### src/rtl/adc_pkt_sequencer_pkg.sv
// adc_seq_pkg: shared state, beat type and constants for the ADC packet sequencer
package adc_seq_pkg;
   localparam int SAMPLES_PER_BEAT = 8;
   localparam int EMPTY_W = 6;
   localparam int BEAT_W = 512;
   typedef enum logic [1:0] {IDLE, WAIT_TRIG, CAPTURE, TERMINATE} seq_state_t;
   typedef struct packed {
      logic [BEAT_W-1:0] data;
      logic sop;
      logic eop;
      logic [EMPTY_W-1:0] empty;
   } beat_t;
   // unused bytes in the last beat of a packet whose length is n_mod modulo 8
   function automatic logic [EMPTY_W-1:0] eop_empty(input logic [2:0] n_mod);
      return {3'd0 - n_mod, 3'b000};
   endfunction
endpackage

### src/rtl/adc_pkt_sequencer_fifo.sv
// adc_beat_fifo: two-entry show-ahead FIFO of packed stream beats
module adc_beat_fifo
   import adc_seq_pkg::*;
(
   input  logic  clk,
   input  logic  reset_n,
   input  logic  push,
   input  beat_t wr_beat,
   input  logic  pop,
   output beat_t rd_beat,
   output logic  full,
   output logic  empty
);
   beat_t mem [2];
   logic wr_ptr, rd_ptr, do_push, do_pop;
   logic [1:0] cnt;
   assign full = cnt == 2'd2;
   assign empty = cnt == 2'd0;
   assign do_pop = pop & ~empty;
   assign do_push = push & (~full | do_pop);
   assign rd_beat = mem[rd_ptr];
   // pointer and occupancy tracking; a pop frees a full slot for a same-cycle push
   always_ff @(posedge clk or negedge reset_n) begin
      if (!reset_n) begin
         wr_ptr <= 1'b0;
         rd_ptr <= 1'b0;
         cnt <= 2'd0;
      end else begin
         if (do_push) wr_ptr <= ~wr_ptr;
         if (do_pop) rd_ptr <= ~rd_ptr;
         cnt <= cnt + {1'b0, do_push} - {1'b0, do_pop};
      end
   end
   // storage is only read after being written, so it carries no reset
   always_ff @(posedge clk) begin
      if (do_push) mem[wr_ptr] <= wr_beat;
   end
endmodule

### src/rtl/adc_pkt_sequencer.sv
// adc_pkt_sequencer: packs ADC samples into framed 512-bit stream packets under trigger/run control
module adc_pkt_sequencer
   import adc_seq_pkg::*;
#(
   parameter int SAMPLE_W = 64,
   parameter int DATA_W = 512,
   parameter int LEN_W = 16,
   parameter int CNT_W = 32
) (
   input  logic                clk,
   input  logic                reset_n,
   input  logic                cfg_arm,
   input  logic                cfg_abort,
   input  logic [LEN_W-1:0]    cfg_samples,
   input  logic [LEN_W-1:0]    cfg_packets,
   input  logic                cfg_trig_ext,
   input  logic                trig_in,
   input  logic [SAMPLE_W-1:0] adc_data,
   input  logic                adc_valid,
   output logic [DATA_W-1:0]   st_data,
   output logic                st_valid,
   input  logic                st_ready,
   output logic                st_sop,
   output logic                st_eop,
   output logic [EMPTY_W-1:0]  st_empty,
   output logic                stat_busy,
   output logic                stat_done,
   output logic                stat_ovf,
   output logic [CNT_W-1:0]    stat_pkt_cnt
);
   seq_state_t state;
   logic [LEN_W-1:0] n_lat, p_lat, samp_idx, pkt_idx;
   logic [DATA_W-1:0] beat_buf;
   logic [EMPTY_W-1:0] pend_empty;
   logic [2:0] slot;
   logic ext_lat, trig_prev, pend_valid, pend_sop, pend_eop, pkt_open, run_ok;
   logic fifo_full, fifo_empty, term_push, push, pop, push_ok, ovf, open_after, last_smp, run_end;
   beat_t wr_beat, rd_beat;
   adc_beat_fifo u_fifo (
      .clk(clk), .reset_n(reset_n), .push(push), .wr_beat(wr_beat), .pop(pop),
      .rd_beat(rd_beat), .full(fifo_full), .empty(fifo_empty)
   );
   assign st_valid = ~fifo_empty;
   assign st_data = st_valid ? rd_beat.data : '0;
   assign st_sop = st_valid & rd_beat.sop;
   assign st_eop = st_valid & rd_beat.eop;
   assign st_empty = st_valid ? rd_beat.empty : '0;
   assign stat_busy = state != IDLE || !fifo_empty || pend_valid;
   // beat push arbitration, overflow detection and packet position decode
   always_comb begin
      slot = samp_idx[2:0];
      last_smp = samp_idx == n_lat - LEN_W'(1);
      run_end = p_lat != '0 && pkt_idx == p_lat - LEN_W'(1);
      pop = ~fifo_empty & st_ready;
      term_push = state == TERMINATE && (!fifo_full || pop);
      push = pend_valid | term_push;
      push_ok = push & (~fifo_full | pop);
      ovf = push & fifo_full & ~pop;
      wr_beat.data = term_push ? '0 : beat_buf;
      wr_beat.sop = term_push ? 1'b0 : pend_sop;
      wr_beat.eop = term_push ? 1'b1 : pend_eop;
      wr_beat.empty = term_push ? '0 : pend_empty;
      open_after = push_ok ? ~wr_beat.eop : pkt_open;
   end
   // sequencer FSM with sample packing; overflow outranks abort, abort outranks normal flow
   always_ff @(posedge clk or negedge reset_n) begin
      if (!reset_n) begin
         state <= IDLE;
         n_lat <= '0;
         p_lat <= '0;
         ext_lat <= 1'b0;
         samp_idx <= '0;
         pkt_idx <= '0;
         beat_buf <= '0;
         trig_prev <= 1'b0;
         pend_valid <= 1'b0;
         pend_sop <= 1'b0;
         pend_eop <= 1'b0;
         pend_empty <= '0;
         pkt_open <= 1'b0;
         run_ok <= 1'b0;
         stat_done <= 1'b0;
         stat_ovf <= 1'b0;
         stat_pkt_cnt <= '0;
      end else begin
         trig_prev <= trig_in;
         pend_valid <= 1'b0;
         if (push_ok) pkt_open <= ~wr_beat.eop;
         if (pop && rd_beat.eop && stat_pkt_cnt != '1) stat_pkt_cnt <= stat_pkt_cnt + CNT_W'(1);
         if (state == IDLE && run_ok && !pend_valid && fifo_empty) stat_done <= 1'b1;
         if (ovf) begin
            stat_ovf <= 1'b1;
            run_ok <= 1'b0;
            samp_idx <= '0;
            state <= pkt_open ? TERMINATE : IDLE;
         end else if (cfg_abort && (state == WAIT_TRIG || state == CAPTURE)) begin
            samp_idx <= '0;
            state <= open_after ? TERMINATE : IDLE;
         end else begin
            case (state)
               IDLE: if (cfg_arm) begin
                  n_lat <= cfg_samples == '0 ? LEN_W'(1) : cfg_samples;
                  p_lat <= cfg_packets;
                  ext_lat <= cfg_trig_ext;
                  samp_idx <= '0;
                  pkt_idx <= '0;
                  run_ok <= 1'b0;
                  stat_done <= 1'b0;
                  stat_ovf <= 1'b0;
                  stat_pkt_cnt <= '0;
                  state <= cfg_trig_ext ? WAIT_TRIG : CAPTURE;
               end
               WAIT_TRIG: if (trig_in && !trig_prev) state <= CAPTURE;
               CAPTURE: if (adc_valid) begin
                  if (slot == 3'd0) beat_buf <= DATA_W'(adc_data);
                  else beat_buf[int'(slot)*SAMPLE_W +: SAMPLE_W] <= adc_data;
                  if (slot == 3'(SAMPLES_PER_BEAT - 1) || last_smp) begin
                     pend_valid <= 1'b1;
                     pend_sop <= samp_idx < LEN_W'(SAMPLES_PER_BEAT);
                     pend_eop <= last_smp;
                     pend_empty <= last_smp ? eop_empty(n_lat[2:0]) : '0;
                  end
                  if (last_smp) begin
                     samp_idx <= '0;
                     if (p_lat != '0) pkt_idx <= pkt_idx + LEN_W'(1);
                     if (run_end) begin
                        run_ok <= 1'b1;
                        state <= IDLE;
                     end else if (ext_lat) state <= WAIT_TRIG;
                  end else samp_idx <= samp_idx + LEN_W'(1);
               end
               TERMINATE: if (term_push) state <= IDLE;
            endcase
         end
      end
   end
endmodule
### config.mk
export PLATFORM = asap7
export DESIGN_NAME = adc_pkt_sequencer
export DESIGN_NICKNAME = d
export VERILOG_FILES = /design/src/rtl/adc_pkt_sequencer_pkg.sv /design/src/rtl/adc_pkt_sequencer_fifo.sv /design/src/rtl/adc_pkt_sequencer.sv
export SDC_FILE = /design/constraint.sdc
export NUM_CORES = 2
export LEC_CHECK = 0
export BUFFER_PORTS_ARGS = -buffer_cell BUFx4_ASAP7_75t_R
export CORE_AREA = 0.5 0.5 89 45
export CORNER = BC
export CTS_CLUSTER_DIAMETER = 15
export DETAILED_ROUTE_END_ITERATION = 12
export DIE_AREA = 0 0 89.5 45.5
export GPL_TIMING_DRIVEN = 1
export SYNTH_ARGS = -nofsm -noshare
export SYNTH_HDL_FRONTEND = slang
export SYNTH_HIERARCHICAL = 1
export SYNTH_MINIMUM_KEEP_SIZE = 0
export SYNTH_SLANG_ARGS = --single-unit
### constraint.sdc
# times in ps, capacitances in fF
create_clock -name clk -period 875 [get_ports clk]
set_input_delay 175 -clock clk [delete_from_list [all_inputs] [get_ports clk]]
set_output_delay 175 -clock clk [all_outputs]
set_load 3 [all_outputs]
==> impl_results.md <==
* Run status: complete, but fails checks
* Violations in the final reports: max-slew violations
* Combinational cell fraction of total power at 0.504
* Buffers added on ports at 659
* Largest clock skew in the final design at 14.6 ps
* Sequence of cells on the critical path: BUFx3, BUFx3, NAND2x1, OA21x2, AND2x2, BUFx4
* DIE HEIGHT at 45.5 um
* Most Crowded Layer GR: M2
* Setup TNS at 0 ps
* Worst path slowest cell: DFFASRHQNx1_ASAP7_75t_R
* Headroom to the max-slew limit at -0.540
* Routed wl M4 at 5610 um
* Net load switching power at 5.32 mW
* Post-DR vias/cell at 7.97
* Max Cap Viol at 0
* GR M4 Demand/Resource at 0.0598
* Count of final max-slew check failures at 116
* Hold buffer count at cts at 0
* First-pass GRT wire length at 50000 um
* Number of buffers on the longest clock path at 3
* Cell type group with the largest total delay on the critical path: buffers and inverters
* Clk network pwr share at 0.176
* Most frequent CP cell: BUFx3_ASAP7_75t_R
* H-Tree Level Count at 3
* # Post-CTS Setup Buffers at 0
* Gpl congestion at 0.554
* Total power divided by cell area at 11300 nW/um^2
* Layout cell share with drive strength beyond 1 at 0.316
* Starting Density at 0.299
* Crit path max fanout at 51
* Row Count at 164
* Worst Max-Slew Pin Slew at 493 ps
* Antenna Cells at 0
* Post-Layout Cell Count at 10500
* Yosys synthesis warning count at 33
* Number of different library cells in the post-synthesis netlist at 51
* Clock tree from TritonCTS: built
* WL/cell at 3.54 um
* Final period demand of the worst path at 640 ps
* Final standard cell area without fillers at 1280 um^2
* Syn avg cell area at 0.129 um^2
* Cts bufs inserted at 80
* Placed cells at 10300
* Endpoint required time on the critical path at 700 ps
* Die boundary width at 89.5 um
* Number of fill cells at 18000
* Routed via count at 83600
* Commonest cells after routing, fill and taps aside: OA21x2_ASAP7_75t_R (1101), NAND2x1_ASAP7_75t_R (1073), DFFHQNx1_ASAP7_75t_R (1040), INVx1_ASAP7_75t_R (1014), AO21x1_ASAP7_75t_R (969)
* Resized cells post-CTS at 0
* Unrepaired setup endpoints after global routing: no
* First-pass detailed-route iteration total at 5
* Share of total power consumed by net switching at 0.367
* Upper clock frequency limit at 1560 MHz
* Cell-internal power at 9.18 mW
* Highest ir drop seen on vdd at 3.96 mV
* Number of setup violations in the final report at 0
* Area enclosed by the die boundary at 4070 um^2
* Netlist Area Pre-Place at 1170 um^2
* Length of routed M3 wiring at 15200 um
* Most frequent standard cell in the layout excluding fill and tap cells: OA21x2_ASAP7_75t_R
* CP peak stage delay at 93 ps
* Layout net count at 9944
* Area after detailed placement at 1240 um^2
* Clk sink count at 1666
* Via count of the first global-routing pass at 68900
* Post-route DRC violation count at 0
* Launching element type of the critical path: flop
* Global Route Usage Sum at 0.105
* Share of the yosys chip area belonging to registers at 0.461
* Fin crit share at 0.731
* Worst hold path type: flop to flop
* Number of hold-slack violations in the final timing report at 0
* Flip-flop and latch count after synthesis at 1666
* CP Capture Type: output port
* Sum of internal, switching and leakage power at 14.5 mW
* Main synth FF type: DFFHQNx1_ASAP7_75t_R
* M3 usage at 0.179
* Maximum number of pins on one net before global-route repair at 138
* Count of buffering cells on the critical path with inverters included at 3
* GR Layer Usage M2 at 0.270
* Antenna-violating nets left at 0
* Area added between synthesis and finish at 9.58%
* CTS Root Buffer Type: BUFx24_ASAP7_75t_R
* Floorplan core area at 3920 um^2
* Initial DRC Count at 1883
* Clock latency at the later pin of the worst-skew pair at 97 ps
* Count of mapped cells out of synthesis at 9058
* Wire length after detailed routing at 37100 um
* Post-synth ARST share at 0.376
* Static power due to leakage at 783 nW
* Wire length on M2 at 15800 um
* Flop pwr share at 0.320
* Critical path class: flop to output port
* Clock-pin transition on the worst setup and hold timing paths at 22 ps
* GRT overflow at 0
* Fin worst setup slack at 235 ps
* Final HPWL DP at 23000 um
* Worst slack at placement at 267 ps
* I/O Pins at 660
* Arrival time worst endpoint at 465 ps
worst paths after layout:
path                                                end  cells after the start                 startpoint  slack (ps)
setup / recovery                           st_data[425]                      6  u_fifo/rd_ptr$_DFFE_PN0P_         235
hold / removal                     stat_ovf$_DFFE_PN0P_                      1       stat_ovf$_DFFE_PN0P_          40
setup reg to reg           u_fifo/mem[0][286]$_DFFE_PP_                     10    u_fifo/cnt[0]$_DFF_PN0_         308
hold reg to reg                    stat_ovf$_DFFE_PN0P_                      1       stat_ovf$_DFFE_PN0P_          40
max in group asynchronous      beat_buf[55]$_DFFE_PN0P_                      3                    reset_n         575
min in group asynchronous     beat_buf[261]$_DFFE_PN0P_                      1                    reset_n          81
state kept, by name, summed over array words and instances, names as in the netlist, 2 cells and up:
signal / flops
samp_idx: 16
pend_empty: 3
p_lat: 16
n_lat: 16
pkt_idx: 16
beat_buf: 512
u_fifo/mem: 1040
stat_pkt_cnt: 32
u_fifo/cnt: 2
state: 2
power groups by stage:
| stage | clock [mW] | sequential (mW) | combinational (mW) |
|---|---|---|---|
| 3_3_place_gp | 0 | 4.73 | 7.25 |
| 2_1_floorplan | 0 | 4.63 | 5.73 |
| 3_5_place_dp | 0 | 4.73 | 7.26 |
| 4_1_cts | 2.57 | 4.64 | 7.29 |
| 6_report | 2.56 | 4.64 | 7.30 |
| 5_1_grt | 2.65 | 4.68 | 7.61 |
layout make-up:
type	count	area [um^2]	area share
clock buffers	109	41.1	0.0320
clock inverters	39	5.90	0.00460
inverters	1015	44.5	0.0346
multi-input cells	5668	527	0.410
flip-flops and latches	1666	541	0.421
well taps	577	16.8	0.0131
tie cells	632	27.6	0.0215
repair buffers	777	80.7	0.0629
worst reg2reg max path, stage by stage, from the launching register on:
cell and delay, ps:
DFFASRHQNx1_ASAP7_75t_R 57, AND2x2_ASAP7_75t_R 27, INVx3_ASAP7_75t_R 18, AOI21x1_ASAP7_75t_R 27
OR3x4_ASAP7_75t_R 58, NAND2x1_ASAP7_75t_R 83, NAND2x1_ASAP7_75t_R 12, AO31x2_ASAP7_75t_R 64
BUFx6f_ASAP7_75t_R 48, NAND2x1_ASAP7_75t_R 141, OA21x2_ASAP7_75t_R 21
cells in the mapped netlist (20+ instances only):
cell	number	area [um^2]
AND2x2_ASAP7_75t_R	970	84.9
AND3x1_ASAP7_75t_R	912	79.8
AND4x1_ASAP7_75t_R	23	2.35
AO21x1_ASAP7_75t_R	970	84.9
AO21x2_ASAP7_75t_R	20	2.04
AO32x1_ASAP7_75t_R	68	7.93
BUFx2_ASAP7_75t_R	537	39.1
BUFx3_ASAP7_75t_R	48	4.20
BUFx4f_ASAP7_75t_R	35	4.08
BUFx6f_ASAP7_75t_R	82	12.0
DFFASRHQNx1_ASAP7_75t_R	626	237
DFFHQNx1_ASAP7_75t_R	1040	303
INVx1_ASAP7_75t_R	1014	44.4
NAND2x1_ASAP7_75t_R	1077	94.2
NOR2x1_ASAP7_75t_R	226	19.8
OA21x2_ASAP7_75t_R	1101	112
OAI21x1_ASAP7_75t_R	70	8.16
OR2x2_ASAP7_75t_R	21	1.84
OR3x1_ASAP7_75t_R	38	3.32
OR4x1_ASAP7_75t_R	24	2.45
XNOR2x2_ASAP7_75t_R	41	6.58
cell families (layout without fill, tap and decap cells):
group | count (synthesis) | after routing | synth area share
xor gates and xnor gates | 55 | 55 | 0.00758
AOI/OAI and AO/OA | 2271 | 2271 | 0.189
buffers and inverters | 1721 | 1940 | 0.0895
adders and majority gates | 1 | 1 | 0.000112
and+or+nand+nor | 3341 | 3341 | 0.252
DFF | 1666 | 1666 | 0.461
other | 3 | 632 | 0.000112
layer usage:
| layer | vias to the layer above | share of wire |
|---|---|---|
| M1 | 30000 | - |
| M2 | 47200 | 0.42 |
| M3 | 5665 | 0.41 |
| M4 | 696 | 0.15 |
| M5 | 12 | 0.015 |
| M6 | 0 | 0.00016 |
| M7 | - | 0 |
per-stage QoR:
stage,utilization,hold WS (ps)
after floorplan,-,37.1
after global placement,0.316,38.6
after detailed placement,0.316,38.8
after CTS,0.328,39.0
after global routing,0.328,40.1
final,0.328,39.6
(Power assumes the default switching activity.)
